[config.mk]
export PLATFORM = asap7
export DESIGN_NAME = mvu_job_seq
export DESIGN_NICKNAME = d
export VERILOG_FILES = /design/src/rtl/mvu_seq_pkg.sv /design/src/rtl/mvu_ctrl_delay.sv /design/src/rtl/mvu_job_seq.sv
export SDC_FILE = /design/constraint.sdc
export NUM_CORES = 1
export LEC_CHECK = 0
export BUFFER_PORTS_ARGS = -buffer_cell BUFx2_ASAP7_75t_R
export CORE_AREA = 1 1 16 16.2
export CORNER = BC
export CTS_BUF_LIST = BUFx4_ASAP7_75t_R BUFx8_ASAP7_75t_R
export DETAILED_ROUTE_END_ITERATION = 7
export DIE_AREA = 0 0 17 17.2
export GPL_ROUTABILITY_DRIVEN = 1
export GPL_TIMING_DRIVEN = 0
export PLACE_DENSITY = 0.86
export SYNTH_ARGS = -nofsm -noshare
export SYNTH_HDL_FRONTEND = slang
export SYNTH_SLANG_ARGS = --single-unit
[constraint.sdc]
# times in ps, capacitances in fF
create_clock -name clk -period 1030 [get_ports clk]
set_clock_uncertainty 15 [all_clocks]
set_input_delay 0 -clock clk [delete_from_list [all_inputs] [get_ports clk]]
set_output_delay 0 -clock clk [all_outputs]
set_load 2 [all_outputs]
[src/rtl/mvu_seq_pkg.sv]
// Shared types for the MVU job sequencer: FSM states, delay-line entry, job descriptor.
package mvu_seq_pkg;

    localparam int unsigned SEQ_BWBANKA = 9;
    localparam int unsigned SEQ_BDBANKA = 14;
    localparam int unsigned SEQ_BPREC   = 4;
    localparam int unsigned SEQ_BTILE   = 8;

    typedef enum logic [1:0] {
        ST_IDLE,
        ST_CLR,
        ST_RUN,
        ST_FLUSH
    } seq_state_e;

    // One accumulator-control slot travelling alongside a read.
    typedef struct packed {
        logic                 clr;
        logic                 acc;
        logic                 sh;
        logic                 neg;
        logic                 last;
        logic [SEQ_BTILE-1:0] tile;
    } ctrl_entry_t;

    typedef struct packed {
        logic [SEQ_BPREC-1:0]   iprec;
        logic [SEQ_BPREC-1:0]   wprec;
        logic                   isign;
        logic                   wsign;
        logic [SEQ_BTILE-1:0]   ktiles;
        logic [SEQ_BTILE-1:0]   otiles;
        logic [SEQ_BDBANKA-1:0] dbase;
        logic [SEQ_BWBANKA-1:0] wbase;
    } seq_desc_t;

endpackage

[src/rtl/mvu_ctrl_delay.sv]
// RDLAT-stage pipeline aligning accumulator controls with bank read data.
module mvu_ctrl_delay
    import mvu_seq_pkg::*;
#(
    parameter int unsigned RDLAT = 2
) (
    input  logic        clk,
    input  logic        flush,
    input  ctrl_entry_t in_entry,
    output ctrl_entry_t out_entry,
    output logic        live
);

    ctrl_entry_t stage_q [RDLAT];
    ctrl_entry_t stage_d [RDLAT];

    // Shift one stage per cycle; report whether any real slot is still in flight.
    always_comb begin
        stage_d[0] = in_entry;
        for (int unsigned i = 1; i < RDLAT; i++) begin
            stage_d[i] = stage_q[i-1];
        end
        live = 1'b0;
        for (int unsigned i = 0; i < RDLAT; i++) begin
            live = live | stage_q[i].clr | stage_q[i].acc;
        end
    end

    // Stage registers with synchronous flush.
    always_ff @(posedge clk) begin
        for (int unsigned i = 0; i < RDLAT; i++) begin
            if (flush) begin
                stage_q[i] <= '0;
            end else begin
                stage_q[i] <= stage_d[i];
            end
        end
    end

    assign out_entry = stage_q[RDLAT-1];

endmodule

[src/rtl/mvu_job_seq.sv]
// Job sequencer: walks bit-plane diagonals per output tile, issuing bank reads and
// pipelined shift-accumulate controls, then pulses done.
module mvu_job_seq
    import mvu_seq_pkg::*;
#(
    parameter int unsigned BWBANKA = SEQ_BWBANKA,
    parameter int unsigned BDBANKA = SEQ_BDBANKA,
    parameter int unsigned BPREC   = SEQ_BPREC,
    parameter int unsigned BTILE   = SEQ_BTILE,
    parameter int unsigned RDLAT   = 2
) (
    input  logic               clk,
    input  logic               rst,
    input  logic               cfg_valid,
    output logic               cfg_ready,
    input  logic [BPREC-1:0]   cfg_iprec,
    input  logic [BPREC-1:0]   cfg_wprec,
    input  logic               cfg_isign,
    input  logic               cfg_wsign,
    input  logic [BTILE-1:0]   cfg_ktiles,
    input  logic [BTILE-1:0]   cfg_otiles,
    input  logic [BDBANKA-1:0] cfg_dbase,
    input  logic [BWBANKA-1:0] cfg_wbase,
    output logic               busy,
    output logic               done,
    output logic [BWBANKA-1:0] rdw_addr,
    output logic               rdd_en,
    input  logic               rdd_grnt,
    output logic [BDBANKA-1:0] rdd_addr,
    output logic               shacc_clr,
    output logic               shacc_acc,
    output logic               shacc_sh,
    output logic               neg_acc,
    output logic               tile_valid,
    output logic [BTILE-1:0]   tile_idx
);

    localparam int unsigned SW = BPREC + 1;

    seq_state_e       state_q, state_d;
    seq_desc_t        desc_q, desc_d;
    logic [BTILE-1:0] t_q, t_d, k_q, k_d;
    logic [SW-1:0]    s_q, s_d;
    logic [BPREC-1:0] ww_q, ww_d;

    logic [SW-1:0] s_top, s_prev, wp_m1, ww_hi, ww_lo, ww_hi_prev, ii;
    logic          first_of_diag, last_k, zero_job;
    ctrl_entry_t   dl_in, dl_out;
    logic          dl_live;

    function automatic logic [SW-1:0] diag_top(input logic [BPREC-1:0] ip, input logic [BPREC-1:0] wp);
        return SW'(ip) + SW'(wp) - SW'(2);
    endfunction

    // Diagonal bounds and read addresses for the current issue position.
    always_comb begin
        s_top         = diag_top(desc_q.iprec, desc_q.wprec);
        wp_m1         = SW'(desc_q.wprec) - SW'(1);
        ww_hi         = (s_q < wp_m1) ? s_q : wp_m1;
        ww_lo         = (s_q + SW'(1) > SW'(desc_q.iprec)) ? s_q + SW'(1) - SW'(desc_q.iprec) : '0;
        s_prev        = s_q - SW'(1);
        ww_hi_prev    = (s_prev < wp_m1) ? s_prev : wp_m1;
        ii            = s_q - SW'(ww_q);
        first_of_diag = (k_q == '0) && (SW'(ww_q) == ww_hi);
        last_k        = (k_q == desc_q.ktiles - BTILE'(1));
        zero_job      = (cfg_iprec == '0) || (cfg_wprec == '0) || (cfg_ktiles == '0) || (cfg_otiles == '0);
        rdd_addr      = '0;
        rdw_addr      = '0;
        if (state_q == ST_RUN) begin
            rdd_addr = BDBANKA'(32'(desc_q.dbase) + 32'(k_q) * 32'(desc_q.iprec) + 32'(ii));
            rdw_addr = BWBANKA'(32'(desc_q.wbase)
                                + (32'(t_q) * 32'(desc_q.ktiles) + 32'(k_q)) * 32'(desc_q.wprec)
                                + 32'(ww_q));
        end
    end

    // Next-state, counter advance and delay-line injection.
    always_comb begin
        state_d   = state_q;
        desc_d    = desc_q;
        t_d       = t_q;
        k_d       = k_q;
        s_d       = s_q;
        ww_d      = ww_q;
        dl_in     = '0;
        cfg_ready = 1'b0;
        busy      = 1'b0;
        done      = 1'b0;
        rdd_en    = 1'b0;
        case (state_q)
            ST_IDLE: begin
                cfg_ready = 1'b1;
                if (cfg_valid && !rst) begin
                    busy   = 1'b1;
                    desc_d = '{iprec: cfg_iprec, wprec: cfg_wprec, isign: cfg_isign, wsign: cfg_wsign,
                               ktiles: cfg_ktiles, otiles: cfg_otiles, dbase: cfg_dbase, wbase: cfg_wbase};
                    t_d     = '0;
                    k_d     = '0;
                    s_d     = diag_top(cfg_iprec, cfg_wprec);
                    ww_d    = cfg_wprec - BPREC'(1);
                    state_d = zero_job ? ST_FLUSH : ST_CLR;
                end
            end
            ST_CLR: begin
                busy       = 1'b1;
                dl_in.clr  = 1'b1;
                dl_in.tile = t_q;
                state_d    = ST_RUN;
            end
            ST_RUN: begin
                busy   = 1'b1;
                rdd_en = 1'b1;
                if (rdd_grnt) begin
                    dl_in.acc  = 1'b1;
                    dl_in.sh   = first_of_diag && (s_q != s_top);
                    dl_in.neg  = (desc_q.isign && (ii == SW'(desc_q.iprec) - SW'(1)))
                               ^ (desc_q.wsign && (ww_q == desc_q.wprec - BPREC'(1)));
                    dl_in.last = (s_q == '0) && last_k;
                    dl_in.tile = t_q;
                    // k innermost, then ww down the diagonal, then next diagonal, then next tile
                    if (!last_k) begin
                        k_d = k_q + BTILE'(1);
                    end else begin
                        k_d = '0;
                        if (SW'(ww_q) > ww_lo) begin
                            ww_d = ww_q - BPREC'(1);
                        end else if (s_q != '0) begin
                            s_d  = s_prev;
                            ww_d = BPREC'(ww_hi_prev);
                        end else begin
                            t_d     = t_q + BTILE'(1);
                            s_d     = s_top;
                            ww_d    = desc_q.wprec - BPREC'(1);
                            state_d = (t_q == desc_q.otiles - BTILE'(1)) ? ST_FLUSH : ST_CLR;
                        end
                    end
                end
            end
            ST_FLUSH: begin
                busy = 1'b1;
                if (!dl_live) begin
                    done    = 1'b1;
                    state_d = ST_IDLE;
                end
            end
            default: state_d = ST_IDLE;
        endcase
    end

    // State and counter registers.
    always_ff @(posedge clk) begin
        if (rst) begin
            state_q <= ST_IDLE;
            desc_q  <= '0;
            t_q     <= '0;
            k_q     <= '0;
            s_q     <= '0;
            ww_q    <= '0;
        end else begin
            state_q <= state_d;
            desc_q  <= desc_d;
            t_q     <= t_d;
            k_q     <= k_d;
            s_q     <= s_d;
            ww_q    <= ww_d;
        end
    end

    mvu_ctrl_delay #(.RDLAT(RDLAT)) u_delay (
        .clk       (clk),
        .flush     (rst),
        .in_entry  (dl_in),
        .out_entry (dl_out),
        .live      (dl_live)
    );

    assign shacc_clr  = dl_out.clr;
    assign shacc_acc  = dl_out.acc;
    assign shacc_sh   = dl_out.sh;
    assign neg_acc    = dl_out.neg;
    assign tile_valid = dl_out.last;
    assign tile_idx   = dl_out.last ? dl_out.tile : '0;

endmodule
* Word level (Yosys, flattened, before mapping)
Memories as Yosys holds them, arrays and structs flattened.
Index checks and enable logic that the tools add are counted.
** Word-level totals
- Latch bits :: 0
- Logic and storage cells :: 141
- Output and inout port bits :: 40
- Memory bits (read-only) :: 0
- RAM bits :: 26
- Flip-flop bits (word level) :: 76
- Memories kept :: 1
** Memory list
- u_delay.stage_q :: words 2, bits a word 13, rd ports 2, clocked after memory_dff 0, wr ports 2, RTL line mvu_ctrl_delay.sv:14 : ctrl_entry_t stage_q [RDLAT];
** Cells by class
- Mux-type cells :: 51
- $add $sub $neg :: 22
- Bitwise gates (word level) :: 6
- Shift operators :: 0
- Order comparisons :: 4
- Eq/ne operators :: 15
- Reductions and logical operators :: 26
- Div/mod/pow operators :: 0
- Multipliers :: 3
** Operators by type and width (count)
- $mux W8 :: 8
- $pmux W8 S2 :: 3
- $mux W5 :: 7
- $mux W4 :: 7
- $mux W13 :: 2
- $logic_not A8 Y1 :: 3
- $add A16 B8 Y17 :: 1
- $mul A17 B4 Y9 :: 1
- $add A8 B1 Y8 const B :: 2
- $eq A8 B8 Y1 :: 2
- $mul A8 B8 Y16 :: 1
- $mux W2 :: 8
- $sub A8 B1 Y8 const B :: 2
- $add A14 B12 Y14 :: 1
- $add A14 B5 Y14 :: 1
- $mux W14 :: 1
- $mul A8 B4 Y12 :: 1
- $mux W12 :: 1
- $ne A2 B2 Y1 const B :: 6
- $reduce_and A6 Y1 :: 2
- $sub A4 B1 Y4 const B :: 3
- $add A4 B4 Y5 :: 2
- $lt A5 B5 Y1 :: 2
- $pmux W5 S2 :: 1
- 35 further kinds :: 59

* Longest topological paths before layout
Gate-level depths: netlist of the first run.
- Depth in word-level cells :: 9
- Mapped depth :: 27
- Gate-level depth less buffers :: 26

* Hierarchy
From an unflattened synthesis of the first run, not the netlist that was laid out.
** Unflattened totals
- Cells, all modules :: 1161
- Area total of the unflattened synthesis :: 145.669 sq um
** Modules (own cells, without submodules)
- mvu_job_seq :: seq. area each 22.162 sq um, times used 1, cells an instance 1090, area each 133.844 sq um
- mvu_ctrl_delay :: seq. area each 7.582 sq um, times used 1, cells an instance 71, area each 11.824 sq um

* Worst setup path after synthesis of the first run
Ideal clock, no wire load.
- Kind :: reg2out
- Start :: register desc_q[32] in the netlist's numbering
- End :: output port rdw_addr[8]
- Required time :: 1015.0 ps
- Cell stages (with the launch flop) :: 24
- Slack :: 310.5 ps
- Path buffers :: 1
- Data arrival time :: 704.5 ps
- Path through :: DFFHQNx1 > BUFx2 > OR2x2 > FAx1 > INVx1 > FAx1 > XNOR2x2 > XOR2x2 > FAx1 > OR3x1 > INVx1 > OR2x2 > FAx1 > FAx1 > MAJx2 > MAJx2 > INVx1 > FAx1 > FAx1 > XNOR2x2 > XNOR2x2 > XNOR2x2 > OR3x1 > AOI21x1
** On the way
- Longest elaborated chain between the ends :: 6
** RTL lines
- start: declaration :: RTL line mvu_job_seq.sv:41 : seq_desc_t desc_q, desc_d;
- start signal: assignment :: RTL line mvu_job_seq.sv:161 : desc_q <= desc_d;
- $mul A8 B8 Y16 :: RTL line mvu_job_seq.sv:72 : + (32'(t_q) * 32'(desc_q.ktiles) + 32'(k_q)) * 32'(desc_q.wprec)
- $add A16 B8 Y17 :: RTL line mvu_job_seq.sv:72
- $mul A17 B4 Y9 :: RTL line mvu_job_seq.sv:72
- $add A9 B9 Y9 :: RTL line mvu_job_seq.sv:72
- $add A9 B4 Y9 :: RTL line mvu_job_seq.sv:73 : + 32'(ww_q));
- $mux W9 :: RTL line mvu_job_seq.sv:69 : if (state_q == ST_RUN) begin
- end: declaration :: RTL line mvu_job_seq.sv:26 : output logic [BWBANKA-1:0] rdw_addr,
No other way between the ends.

* Worst setup path after layout of the first run
Ends and elaborated chain as after synthesis.

==> results of run 1 <==
## cell usage in the layout (no fill, tap or decap), types with 3 or more instances in the layout
cell	Yosys	routed
OR5x1_ASAP7_75t_R	5	5
OA21x2_ASAP7_75t_R	80	80
AOI21x1_ASAP7_75t_R	12	12
BUFx4_ASAP7_75t_R	0	9
AO22x1_ASAP7_75t_R	4	4
BUFx3_ASAP7_75t_R	3	3
OR2x2_ASAP7_75t_R	58	58
BUFx4f_ASAP7_75t_R	6	6
AO32x1_ASAP7_75t_R	20	20
AND4x1_ASAP7_75t_R	11	11
OR4x1_ASAP7_75t_R	12	12
XNOR2x1_ASAP7_75t_R	8	8
NAND3x1_ASAP7_75t_R	4	4
BUFx2_ASAP7_75t_R	75	422
INVx1_ASAP7_75t_R	120	120
XOR2x2_ASAP7_75t_R	28	28
OA211x2_ASAP7_75t_R	23	23
AND5x1_ASAP7_75t_R	5	5
DFFHQNx1_ASAP7_75t_R	102	102
AO221x1_ASAP7_75t_R	4	4
OR3x1_ASAP7_75t_R	39	39
AND2x2_ASAP7_75t_R	38	38
OAI21x1_ASAP7_75t_R	53	53
AO21x1_ASAP7_75t_R	36	36
NOR2x1_ASAP7_75t_R	105	105
AND3x1_ASAP7_75t_R	45	45
FAx1_ASAP7_75t_R	84	84
NAND2x1_ASAP7_75t_R	40	40
AO31x2_ASAP7_75t_R	3	3
XNOR2x2_ASAP7_75t_R	94	94
MAJx2_ASAP7_75t_R	20	20
## cell usage after synthesis (2+ instances only)
| cell | number |
|---|---|
| INVx1_ASAP7_75t_R | 120 |
| NOR2x1_ASAP7_75t_R | 105 |
| DFFHQNx1_ASAP7_75t_R | 102 |
| XNOR2x2_ASAP7_75t_R | 94 |
| FAx1_ASAP7_75t_R | 84 |
| OA21x2_ASAP7_75t_R | 80 |
| BUFx2_ASAP7_75t_R | 75 |
| OR2x2_ASAP7_75t_R | 58 |
| OAI21x1_ASAP7_75t_R | 53 |
| AND3x1_ASAP7_75t_R | 45 |
| NAND2x1_ASAP7_75t_R | 40 |
| OR3x1_ASAP7_75t_R | 39 |
| AND2x2_ASAP7_75t_R | 38 |
| AO21x1_ASAP7_75t_R | 36 |
| XOR2x2_ASAP7_75t_R | 28 |
| OA211x2_ASAP7_75t_R | 23 |
| AO32x1_ASAP7_75t_R | 20 |
| MAJx2_ASAP7_75t_R | 20 |
| AOI21x1_ASAP7_75t_R | 12 |
| OR4x1_ASAP7_75t_R | 12 |
| AND4x1_ASAP7_75t_R | 11 |
| XNOR2x1_ASAP7_75t_R | 8 |
| BUFx4f_ASAP7_75t_R | 6 |
| AND5x1_ASAP7_75t_R | 5 |
| OR5x1_ASAP7_75t_R | 5 |
| AO221x1_ASAP7_75t_R | 4 |
| AO22x1_ASAP7_75t_R | 4 |
| NAND3x1_ASAP7_75t_R | 4 |
| AO31x2_ASAP7_75t_R | 3 |
| BUFx3_ASAP7_75t_R | 3 |
| AOI211x1_ASAP7_75t_R | 2 |
| AOI221x1_ASAP7_75t_R | 2 |
| BUFx6f_ASAP7_75t_R | 2 |
| NOR3x1_ASAP7_75t_R | 2 |
| OAI22x1_ASAP7_75t_R | 2 |
## power by group
part	internal [mW]	total [mW]	leakage (nW)	switching [mW]
Combinational	0.180	0.354	99.6	0.174
Clock	0.0302	0.0971	1.55	0.0669
Sequential	0.171	0.187	16.5	0.0159
Total	0.381	0.638	118	0.257
## final timing paths
| kind | to | cells past startpoint | slack (ps) |
|---|---|---|---|
| worst min register to register | u_delay.stage_q[1][6] | 1 | 19 |
| worst max register to register | t_q[7] | 14 | 574 |
| worst min-delay path | k_q[0] | 7 | 1 |
| worst max-delay path | rdw_addr[8] | 24 | 193 |
## tightest hold or removal path, stage by stage
cell and delay (ps):
BUFx2_ASAP7_75t_R 10, BUFx2_ASAP7_75t_R 13, BUFx2_ASAP7_75t_R 14, AND2x2_ASAP7_75t_R 14
OAI21x1_ASAP7_75t_R 14, NAND2x1_ASAP7_75t_R 7, AND3x1_ASAP7_75t_R 12
## sequential cells by signal (all words and copies together), names as in the netlist
register,cells
k_q,8
ww_q,4
u_delay.stage_q,26
s_q,5
t_q,8
state_q,2
desc_q,49
## layout make-up
cell class	count	area [µm²]
plain buffers	86	6.72
clock buffers	9	0.919
clock inverters	7	1.72
fillers	927	52.1
inverters	121	5.31
multi-input cells	844	101
flip-flops and latches	102	29.7
well taps	112	3.27
repair buffers	347	25.3
## layer usage
layer | wire, µm | part of all wire (%)
M7 | 0 | 0
M6 | 2 | 0.055
M5 | 78 | 2.2
M4 | 510 | 14
M3 | 1930 | 53
M2 | 1090 | 30
## stage by stage
step                      utilization [%]  total power, mW
after floorplan                         -            0.472
after global placement               67.5            0.505
after detailed placement             67.5            0.510
after CTS                            77.0            0.630
after global routing                 77.0            0.653
final                                77.0            0.638
## cells by family after synthesis
kind of cell	count (synthesis)
AOI/OAI and AO/OA	244
xor gates and xnor gates	130
adders and majority gates	104
buffers and inverters	207
DFF	102
and+or+nand+nor	366
## repair_timing
action / in CTS / in global routing
hold endpoints to repair: 78 / 0
hold buffers: 257 / 0
setup buffers: 0 / 0
==> summary by stage, run 1 <==
Clock tree
The clock reaches the later pin of the worst-skew pair after 54 ps. In this run the clock root is driven by a BUFx4_ASAP7_75t_R. The total number of clock tree sinks is 102. After clock tree synthesis, the repair step resized 0 gates. The CTS H-tree depth is 3. The number of buffers created by CTS is 9. The number of buffers between clock root and the deepest sink is 2. TritonCTS built the clock tree. The clock-pin slew reported for the worst setup and hold paths after clock tree synthesis is approximately 29 ps.

Synthesis
The total of warnings raised by yosys is 1. After synthesis, the largest family of logic cells by area is simple AND/OR/NAND/NOR gates. Summing the areas of all compound-gate instances in the mapped netlist gives 19.1% of the synthesized area. In the synthesized netlist the async set-or-reset flop fraction comes to 0%. The synthesized design contains just over 100 register bits. The number of library cell types mapped by synthesis is 41.

The synthesized netlist devotes 13.8% of its cell area to adder and majority cells. The proportion of synthesized chip area in sequential cells is 20.8%. Yosys attributes the largest share of cell area to DFFHQNx1_ASAP7_75t_R 21%, FAx1_ASAP7_75t_R 12%, XNOR2x2_ASAP7_75t_R 11%. The top cell type by area accounts for 20.8% of the synthesized area. The count of mapped cells out of synthesis is between 1000 and 1500.

The synthesized design spends more area on one cell type than any other, namely DFFHQNx1_ASAP7_75t_R. After synthesis the cells add up to 143 µm². The average cell area after synthesis is 0.124 µm². The net count after synthesis is approximately 1300.

Summing the areas of all and, or, nand and nor instances in the mapped netlist gives 23.2% of the synthesized area. The most used flip-flop cell after synthesis is DFFHQNx1_ASAP7_75t_R. The xor/xnor share of the synthesized area is 14.7%.

Run
The max capacitance violation total is 0.

Worst hold path
The startpoint of the tightest hold check path is rdd_grnt. The tightest min-delay check is of the in2reg type.

Placed design
The count of buffers inserted at the top-level ports is 90. The post-placement worst setup slack is 256 ps. The HPWL after detailed placement is 2.54 mm. The instance area at placement is 153 µm². Once placement completed, the tool counted placed cells totaling approximately 1400.

The final RePlAce weighted congestion is ~0.63.

Timing
Setup repair after global routing left no endpoint under its margin. The number of hold violations in the final report was 0. The clock period minus worst slack is 837 ps. At the pin with the least slew margin, the transition time is 98.0 ps. The final worst-path cycle share is 81.3%. Based on the critical path, the design can be clocked at up to 1190 MHz. The worst setup slack after layout is between 150 and 200 ps. The remaining max-slew budget at the tightest pin is slightly below 70%.

The setup TNS is 0 ps. The post-route worst hold slack is 1.25 ps. Setup violations remaining at the end of the flow were counted as 0. The total count of max-transition violations in the final report is 0.

Global route
Summed over all layers, the global routing overflow is 0. The number of global-route vias before repair is between 10000 and 15000. The first-pass GRT wire length is between 5 and 6 mm.

In the global route stage, M4 resource usage came out at 2.96%. Global routing used 33.7% of the available M2 tracks. The routing usage on M3 is 33.4%.

Entering global routing, the biggest net connects 22 pins. Global routing used between 10% and 20% of the available tracks. After global routing, the most crowded layer is M2.

Setup path
The worst path required time is 1015 ps. The startpoint identified for the worst register-to-register timing path is desc_q[45]. The signal on the critical path passes through BUFx2 > OR2x2 > FAx1 > INVx1 > FAx1 > XNOR2x2 > XOR2x2 > FAx1 > OR3x1 > INVx1 > OR2x2 > FAx1 > FAx1 > MAJx2 > MAJx2 > INVx1 > FAx1 > FAx1 > XNOR2x2 > XNOR2x2 > XNOR2x2 > OR3x1 > AOI21x1 > BUFx2. The cell family contributing the most delay on the critical path is adder cells. The critical path in this run is classified as reg2out. The most common cell type on the critical path is FAx1_ASAP7_75t_R. The longest individual stage delay on the worst path is 76 ps. The arrival time of data at the critical path endpoint is 822 ps. The number of buffers and inverters on the critical path is 5. The slowest cell on the critical path is FAx1_ASAP7_75t_R. STA classifies the critical path startpoint as a flip-flop. The endpoint class of the critical path is an output pin. The worst setup path startpoint is desc_q[32]. The maximum fanout encountered on the critical timing path is 10.

Routing
After detailed routing, the average wire length per cell comes to 2.22 µm. After the first detailed-routing iteration, the DRC count stood at 264. After detailed routing, the number of vias per cell comes to 7.38.

The wire length reported by the detailed router is 3.62 mm. The first-pass iteration count of the detailed router is 4. The remaining number of nets flagged by the antenna check after routing is 0. For this run, design rule violations remaining after detail routing come to 0.

For this block, the via count after detailed routing is ~12000.

Power
The worst voltage drop across the vdd grid is 1.59 mV. Summed over all cells, the static leakage comes to 118 nW. The power density over the cells is 3670 nW/µm².

Layout
The cell area after layout is approximately 170 µm². 0 antenna diodes ended up in the layout. The layout overhead on the synthesized area is 21.8%. The net count of the finished layout is 1648. The post-route netlist has between 50% and 60% of its cells at a drive strength greater than 1. For this run, the number of standard cells in the final layout without fillers is 1628.

Die
The die footprint is between 200 and 300 µm². The number of top-level design ports is just over 90. For this configuration, the core starts out at a cell density of 63.2%.

The floorplan step set the die height to approximately 17 µm. In this run the horizontal extent of the chip is 17 µm. The floorplan has 56 rows. The area of the core is approximately 230 µm².

Outcome
The flow ran to the end, and the final reports show no timing, DRC or antenna violations.
Note: power is estimated with default switching activity, not from simulation.
==> inputs of run 2 (changes only) <==
--- a/config.mk
+++ b/config.mk
@@ -6,14 +6,14 @@
 export NUM_CORES = 1
 export LEC_CHECK = 0
 export BUFFER_PORTS_ARGS = -buffer_cell BUFx2_ASAP7_75t_R
-export CORE_AREA = 1 1 16 16.2
+export CORE_AREA = 1 1 17.1 17.3
 export CORNER = BC
 export CTS_BUF_LIST = BUFx4_ASAP7_75t_R BUFx8_ASAP7_75t_R
 export DETAILED_ROUTE_END_ITERATION = 7
-export DIE_AREA = 0 0 17 17.2
+export DIE_AREA = 0 0 18.1 18.3
 export GPL_ROUTABILITY_DRIVEN = 1
 export GPL_TIMING_DRIVEN = 0
-export PLACE_DENSITY = 0.86
+export PLACE_DENSITY = 0.8
 export SYNTH_ARGS = -nofsm -noshare
 export SYNTH_HDL_FRONTEND = slang
 export SYNTH_SLANG_ARGS = --single-unit
==> constraint.sdc (replaced) <==
# times in ps, capacitances in fF
create_clock -name clk -period 720 [get_ports clk]
set_clock_uncertainty 15 [all_clocks]
set_input_delay 0 -clock clk [delete_from_list [all_inputs] [get_ports clk]]
set_output_delay 0 -clock clk [all_outputs]
set_load 2 [all_outputs]
==> run 2 against run 1 <==
Net effect: the flow now finishes with violations (negative setup slack); flip-flop and latch count stayed put; power is 48% higher; worst hold slack better by 0.89 ps; register-to-register slack worse by 310 ps; first-iteration DRC count is 10% higher; largest cell class unchanged; via count is 0.38% lower; critical endpoint unchanged; clock power is 48% higher; sequential power is 43% higher; core utilization is 7.5 points lower; sequential share of layout area is 0.57 points lower; wire length is 0.11% lower.
==> summary by stage, run 2 (synthesized netlist as in run 1, its figures left out) <==
Global route
The number of global-route vias before repair was 11246 (-0.22%). The pin count of the biggest net entering global routing was 23 (+4.5%). The total global routing track utilization is 13.0% (-2.1 points).

The first-pass GRT wire length is 5.59 mm (-1.0%). The sum of overflow across all layers after global routing is 0 (unchanged).

Timing
Static timing analysis puts the maximum clock frequency at 1380 MHz. The worst setup slack after layout was -6.43 ps (-199 ps). The post-route worst hold slack is 2.15 ps (+0.893 ps).

The clock period minus worst slack is roughly 730 ps. The total count of max-transition violations in the final report is 0 (unchanged). The final critical path takes up 101% of the cycle.

The remaining max-slew budget at the tightest pin was 76.7% (+7.3 points). The transition time of the tightest slew-check pin is 74.7 ps (-23.3 ps). Setup repair after global routing could not meet its margin everywhere. The number of hold violations in the final report is 0 (unchanged). The number of setup violations in the final report is 1 (+1).

Clock tree
The TritonCTS clock tree is built. The cell sitting at the root of the clock tree is a BUFx4_ASAP7_75t_R. The number of buffers created by CTS is 9 (unchanged). The total number of clock tree sinks was 102 (unchanged). The clock-pin slew reported for the worst setup and hold paths after clock tree synthesis was 28 ps (about the same).

The number of buffers between clock root and the deepest sink came to 2 (unchanged). The CTS H-tree depth is 3 (unchanged). The worst-skew pair later-pin latency came to 54 ps (about the same).

Layout
The number of flip-flops under the largest register name is 49 (unchanged). The number of antenna repair diodes came to 0 (unchanged). The count of fill cells added during filler insertion is 1198 (+29%).

The layout overhead on the synthesized area is 26.3%. In the layout the commonest cells are 409 x BUFx2_ASAP7_75t_R, 115 x INVx1_ASAP7_75t_R, 102 x NOR2x1_ASAP7_75t_R, 98 x DFFHQNx1_ASAP7_75t_R, 94 x XNOR2x2_ASAP7_75t_R. The most common cell after layout, fill and taps aside is BUFx2_ASAP7_75t_R. The share of post-route cells with drive strength above 1 is 55.1% (+2.5 points). Counting flops per register, the top entry is desc_q. The largest registers in the layout are desc_q x49, u_delay.stage_q x26. The number of nets in the layout is 1702 (+3.3%).

Die
The overall die width is 18.1 µm (+6.5%). The area of the core came to 260 µm² (+15%). The starting density of the core is 55.0% (-8.2 points).

The die footprint was 331 µm² (+13%). The vertical die dimension is 18.3 µm (+6.4%). The number of cell rows is 60 (+7.1%).

The number of top-level design ports is 93 (unchanged).

Routing
The first-pass iteration count of the detailed router is 6 (+2). The total DRC errors in the routed layout was 0 (unchanged). The per-cell via count in the routed design is 7.09 (-4.0%). The remaining number of nets flagged by the antenna check after routing is 0 (unchanged). The wire length reported by the detailed router is 3.61 mm (-0.11%).

The routed length per placed instance came to 2.14 µm (-3.8%). The number of design-rule violations left by the first detailed-router iteration is 291 (+10%). The number of vias in the routed layout is 11976 (-0.38%).

Outcome
The flow ran to the end, but the final reports show violations. The final reports fail on negative setup slack.

Worst hold path
The class of the worst hold path is in2reg.

Placed design
The final RePlAce weighted congestion was 0.639 (+0.85%). The half-perimeter wire length of the detailed placement result is 2.56 mm (+0.87%). The count of buffers inserted at the top-level ports is 90 (unchanged).

Run
The max capacitance violation total is 0 (unchanged).

Setup path
The class of the most critical setup path is reg2out. The worst setup path is captured at an output pin. The maximum fanout encountered on the critical timing path is 5 (-5). The worst setup path is launched from a flip-flop. The arrival time of data at the critical path endpoint is 711 ps (-111 ps). The register-to-register path setup slack was 264 ps (-311 ps). The worst path required time is 705 ps (-310 ps).

Power
The leakage dissipation is 127 nW (+7.6%). The total design power was 0.942 mW (+48%). The worst voltage drop across the vdd grid is 2.11 mV (+32%). The power density over the cells is 5220 nW/µm² (+42%).
==> run 2: cell types whose count changed in the layout (fill, tap and decap cells not counted), moves of 2 or more <==
cell | previous run | this run
BUFx3_ASAP7_75t_R | 3 | 62
BUFx2_ASAP7_75t_R | 422 | 409
BUFx6f_ASAP7_75t_R | 2 | 9
INVx1_ASAP7_75t_R | 120 | 115
DFFHQNx1_ASAP7_75t_R | 102 | 98
DFFHQNx2_ASAP7_75t_R | 0 | 4
INVx2_ASAP7_75t_R | 1 | 5
NOR2x1_ASAP7_75t_R | 105 | 102
NOR2x2_ASAP7_75t_R | 0 | 3
INVx5_ASAP7_75t_R | 2 | 0
==> run 2: cell type report <==
cell class	instances	area, µm²	share of cell area [%]
plain buffers	78	6.52	3.61
clock buffers	9	0.919	0.509
clock inverters	7	2.07	1.15
inverters	121	5.39	2.99
multi-input cells	844	101	56.2
flip-flops and latches	102	29.8	16.5
well taps	120	3.50	1.94
repair buffers	409	30.9	17.1
==> run 2: repair_timing <==
item,in CTS,in global routing
endpoints found under the hold margin,78,2
setup buffers,36,26
pin swaps,33,42
hold buffers,255,2
resized for setup,23,18
setup endpoints to repair,6,3
==> run 2: power by group <==
part | leakage, nW | switching (mW) | internal [mW]
sequential | 16.6 | 0.0219 | 0.245
combinational | 108 | 0.254 | 0.277
clock | 1.62 | 0.0993 | 0.0445
==> run 2: worst max-delay path: stages, from the launching register on <==
cell	delay, ps
DFFHQNx1_ASAP7_75t_R	49
BUFx6f_ASAP7_75t_R	19
OR2x2_ASAP7_75t_R	19
FAx1_ASAP7_75t_R	45
FAx1_ASAP7_75t_R	50
XOR2x2_ASAP7_75t_R	34
FAx1_ASAP7_75t_R	28
INVx1_ASAP7_75t_R	14
FAx1_ASAP7_75t_R	32
BUFx3_ASAP7_75t_R	20
OR3x1_ASAP7_75t_R	21
INVx1_ASAP7_75t_R	12
OR2x2_ASAP7_75t_R	19
FAx1_ASAP7_75t_R	45
FAx1_ASAP7_75t_R	36
BUFx3_ASAP7_75t_R	19
MAJx2_ASAP7_75t_R	21
INVx2_ASAP7_75t_R	7
FAx1_ASAP7_75t_R	17
FAx1_ASAP7_75t_R	24
XNOR2x2_ASAP7_75t_R	30
XNOR2x2_ASAP7_75t_R	21
XNOR2x2_ASAP7_75t_R	25
OR3x1_ASAP7_75t_R	22
AOI21x1_ASAP7_75t_R	9
BUFx3_ASAP7_75t_R	16
==> run 2: path summary, 6_finish.rpt <==
check                        startpoint                     to  cells past startpoint
setup / recovery             desc_q[31]            rdw_addr[8]                     25
hold / removal             cfg_wprec[2]             desc_q[43]                      6
setup reg to reg             desc_q[45]                 t_q[7]                     14
hold reg to reg   u_delay.stage_q[0][3]  u_delay.stage_q[1][3]                      1
==> run 2: stage by stage <==
stage,TNS [ps],instances,util (%),setup slack [ps],cell area [µm²]
after detailed placement,-56.7,1363,58.9,-56.7,153
final,-6.43,1690,69.4,-6.43,180
after CTS,-9.16,1666,68.5,-9.16,178
after global placement,-49.8,1363,58.9,-49.8,153
after floorplan,0,1153,-,0.538,143
after global routing,-37.2,1690,69.4,-31.4,180
==> run 2: layer usage <==
| layer | vias to the layer above | track usage, % | wire length (µm) | share of wire, % |
|---|---|---|---|---|
| M6 | 0 | 0 | 0 | 0 |
| M4 | 98 | 2.71 | 478 | 13 |
| M2 | 6501 | 29.9 | 1170 | 32 |
| M3 | 950 | 27.9 | 1880 | 52 |
| M7 | - | 0 | 0 | 0 |
| M5 | 2 | 2.51 | 86 | 2.4 |
| M1 | 4425 | - | - | - |
==> inputs of run 3 (changes only) <==
--- a/config.mk
+++ b/config.mk
@@ -5,15 +5,16 @@
 export SDC_FILE = /design/constraint.sdc
 export NUM_CORES = 1
 export LEC_CHECK = 0
+export ABC_AREA = 1
 export BUFFER_PORTS_ARGS = -buffer_cell BUFx2_ASAP7_75t_R
-export CORE_AREA = 1 1 17.1 17.3
+export CORE_AREA = 1 1 17.5 17.7
 export CORNER = BC
 export CTS_BUF_LIST = BUFx4_ASAP7_75t_R BUFx8_ASAP7_75t_R
 export DETAILED_ROUTE_END_ITERATION = 7
-export DIE_AREA = 0 0 18.1 18.3
+export DIE_AREA = 0 0 18.5 18.7
 export GPL_ROUTABILITY_DRIVEN = 1
 export GPL_TIMING_DRIVEN = 0
-export PLACE_DENSITY = 0.8
+export PLACE_DENSITY = 0.81
 export SYNTH_ARGS = -nofsm -noshare
 export SYNTH_HDL_FRONTEND = slang
 export SYNTH_SLANG_ARGS = --single-unit
==> run 3 against run 2 <==
Net effect: the flow still finishes with violations (negative setup slack); critical path depth rose by 2; global-route usage rose by 1.6 points; flip-flop and latch count did not move; die area rose by 4.4%; sequential power fell by 5%; first-iteration DRC count fell by 27%; critical endpoint unchanged; largest power group unchanged.
==> summary by stage, run 3 <==
Outcome
The run finished, with violations left. The checks that failed: negative setup slack.

Setup path
The worst path required time is 705 ps (about the same). The class of the most critical setup path is reg2out. The arrival time of data at the critical path endpoint is 761 ps (+49 ps). The cell family contributing the most delay on the critical path is adder cells. The longest individual stage delay on the worst path was 57 ps (+7 ps). The number of buffers and inverters on the critical path is 6 (-1). The worst setup path is captured at an output pin. The maximum fanout encountered on the critical timing path is 4 (-1).

STA classifies the critical path startpoint as a flip-flop. The slowest cell on the critical path is FAx1_ASAP7_75t_R. Among the stages of the critical path, the cell type that occurs most often is FAx1_ASAP7_75t_R.

Timing
Setup repair after global routing could not meet its margin everywhere. The post-route worst hold slack is 0.516 ps (-1.63 ps). The final worst-path cycle share came to 108% (+6.8 points). The remaining max-slew budget at the tightest pin is 68.5% (-8.2 points). The timing-limited maximum frequency is 1290 MHz (-6.4%). The worst setup slack after layout is -55.7 ps (-49.3 ps). The transition time of the tightest slew-check pin is 101 ps (+26.1 ps). The number of setup violations in the final report is 1 (unchanged). The number of hold violations in the final report was 0 (unchanged). The clock period minus worst slack is 776 ps (+49.3 ps). The total count of max-transition violations in the final report is 0 (unchanged).

Layout
The number of antenna repair diodes is 0 (unchanged). The share of post-route cells with drive strength above 1 came to 44.1% (-11 points). The count of fill cells added during filler insertion is 1234 (+3.0%).

The library cell used most frequently in the layout, excluding fill and tap cells, is BUFx2_ASAP7_75t_R. The top cell types in the final layout, fill and taps aside, are 393 x BUFx2_ASAP7_75t_R, 160 x NOR2x1_ASAP7_75t_R, 149 x INVx1_ASAP7_75t_R, 143 x NAND2x1_ASAP7_75t_R, 104 x XOR2x2_ASAP7_75t_R. The count of non-filler cells in the finished layout is 1805 (+6.8%). The register with the most flip-flops in the final layout is desc_q. The number of flip-flops under the largest register name is 49 (unchanged). The number of nets in the layout is 1815 (+6.6%).

The layout overhead on the synthesized area is 23.7%. The largest registers in the layout are desc_q x49, u_delay.stage_q x26.

Global route
The sum of overflow across all layers after global routing is 0 (unchanged). The number of global-route vias before repair was 12324 (+9.6%). The total global routing track utilization is 14.6% (+1.6 points). The first-pass GRT wire length is 6.34 mm (+13%).

The pin count of the biggest net entering global routing was 21 (-8.7%).

Placed design
The final RePlAce weighted congestion is 0.629 (-1.5%). The count of buffers inserted at the top-level ports was 92 (+2.2%). The half-perimeter wire length of the detailed placement result came to 2.82 mm (+10%).

The placed cell count is 1495 (+9.7%).

Clock tree
The number of buffers between clock root and the deepest sink was 2 (unchanged). The tree is rooted in a BUFx4_ASAP7_75t_R. The CTS H-tree depth is 3 (unchanged).

The total number of clock tree sinks is 102 (unchanged). TritonCTS built the clock tree. The number of buffers created by CTS is 9 (unchanged). The worst-skew pair later-pin latency is 55 ps (about the same). The clock-pin slew reported for the worst setup and hold paths after clock tree synthesis is 29 ps (about the same).

Synthesis
The post-synthesis compound-gate area fraction came to 16.4% (-2.7 points). The proportion of synthesized chip area in sequential cells is 19.4% (-1.4 points). The number of storage elements in the synthesis netlist is 102 (unchanged). The post-synthesis async set-or-reset flop share is 0% (unchanged). The dominant combinational cell family by area after synthesis is simple AND/OR/NAND/NOR gates. The average cell area after synthesis is 0.120 µm² (-3.6%). The top cell type's share of synthesized area is 19.4% (-1.4 points).

The area share of fa/ha/maj cells after synthesis came to 11.7% (-2.1 points). The net count after synthesis was 1418 (+9.9%). The area fraction in and, or, nand and nor cells after synthesis is 30.3% (+7.1 points). The most used flip-flop cell after synthesis is DFFHQNx1_ASAP7_75t_R. The number of library cell types mapped by synthesis is 42 (+2.4%). Among all cell types in the netlist, the one instantiated most often is NOR2x1_ASAP7_75t_R. The total of warnings raised by yosys is 1 (unchanged). The commonest cells after synthesis are 163 x NOR2x1_ASAP7_75t_R, 153 x INVx1_ASAP7_75t_R, 150 x NAND2x1_ASAP7_75t_R. The xor/xnor share of the synthesized area is 13.2% (-1.4 points).

Sorting the synthesized cells by area gives the leading types as DFFHQNx1_ASAP7_75t_R 19%, FAx1_ASAP7_75t_R 11%, XOR2x2_ASAP7_75t_R 11%. The library cell occupying the most area in the post-synthesis netlist is DFFHQNx1_ASAP7_75t_R. The cell area after synthesis is 153 µm² (+7.1%). The count of mapped cells out of synthesis is 1281 (+11%).

Die
The starting density of the core is 56.4% (+1.4 points). The number of cell rows is 61 (+1.7%). The vertical die dimension came to 18.7 µm (+2.2%). The overall die width is 18.5 µm (+2.2%).

The area of the core is 271 µm² (+4.4%). The number of top-level design ports is 93 (unchanged). The die footprint is 346 µm² (+4.4%).

Routing
The number of vias in the routed layout is 12756 (+6.5%). The total DRC errors in the routed layout is 0 (unchanged). The wire length on M2 was 1.22 mm (+4.4%). The total length of routed M3 wires is 2.16 mm (+15%). The first-pass iteration count of the detailed router is 6 (unchanged). The remaining number of nets flagged by the antenna check after routing was 0 (unchanged). The number of design-rule violations left by the first detailed-router iteration is 212 (-27%).

The per-cell via count in the routed design is 7.07 (-0.27%). The wire length reported by the detailed router is 4.09 mm (+13%). The routed length per placed instance is 2.27 µm (+6.1%). The detailed-routed wire length on M4 was 540 µm (+13%).

Run
The max capacitance violation total came to 0 (unchanged).

Power
The power density over the cells is 5150 nW/µm² (-1.3%). The leakage dissipation is 132 nW (+3.9%). The worst voltage drop across the vdd grid is 3.53 mV (+68%).

Worst hold path
The class of the worst hold path is in2reg.
[run 3: metal layers]
metal | track usage, % | vias to the layer above | share of wire (%)
M6 | 0.0890 | 2 | 0.024
M3 | 32.3 | 1006 | 53
M5 | 4.41 | 4 | 4.1
M7 | 0.199 | - | 0.12
M4 | 3.35 | 148 | 13
M1 | - | 4637 | -
M2 | 30.3 | 6959 | 30
[run 3: logic make-up (layout without fill, tap and decap cells)]
| group | after synthesis | count (layout) |
|---|---|---|
| AOI/OAI and AO/OA | 231 | 231 |
| adders and majority gates | 90 | 90 |
| xor gates and xnor gates | 126 | 126 |
| DFF | 102 | 102 |
| and+or+nand+nor | 494 | 494 |
| buffers and inverters | 238 | 640 |
[run 3: worst paths after layout]
path                         start  depth (start not counted)               endpoint  slack [ps]
max reg2reg                 s_q[1]                         18             state_q[1]         308
max                         t_q[3]                         27            rdw_addr[8]         -56
min reg2reg  u_delay.stage_q[0][5]                          1  u_delay.stage_q[1][5]          18
min                   cfg_dbase[3]                          7             desc_q[12]         0.5
[run 3: area by class of cell]
type	count	area [µm²]	area share, %
clock buffer	9	0.919	0.485
clock inverter	7	1.68	0.886
buffer	69	6.04	3.19
sequential	102	29.8	15.7
inverter	169	7.95	4.20
tap	122	3.56	1.88
timing repair buffer	386	29.0	15.3
multi-input combinational	941	110	58.3
[run 3: report_power, final]
| group | switching [mW] | internal (mW) |
|---|---|---|
| registers | 0.0153 | 0.239 |
| clock network | 0.0953 | 0.0415 |
| logic | 0.334 | 0.250 |
[run 3: stage by stage]
stage                     setup TNS (ps)  setup WS, ps  power [mW]  instance area, µm²  util, %
after global routing               -75.5         -75.5       0.999                 189     69.8
after global placement             -66.6         -66.6       0.786                 164     60.4
after detailed placement           -75.2         -75.2       0.792                 164     60.4
final                              -55.7         -55.7       0.975                 189     69.8
after CTS                          -52.1         -52.1       0.961                 189     69.5
after floorplan                   -0.761        -0.761       0.726                 153        -
[run 3: what timing repair did]
action,CTS,global route
pin swaps,30,30
endpoints found under the hold margin,100,0
hold buffers,256,0
setup endpoints to repair,3,3
setup buffers,34,4
gates resized for setup,15,11
[run 3: worst min-delay path, delay by kind of cell]
kind	cells	cell delay [ps]
AOI/OAI and AO/OA	1	13
buffers and inverters	6	70
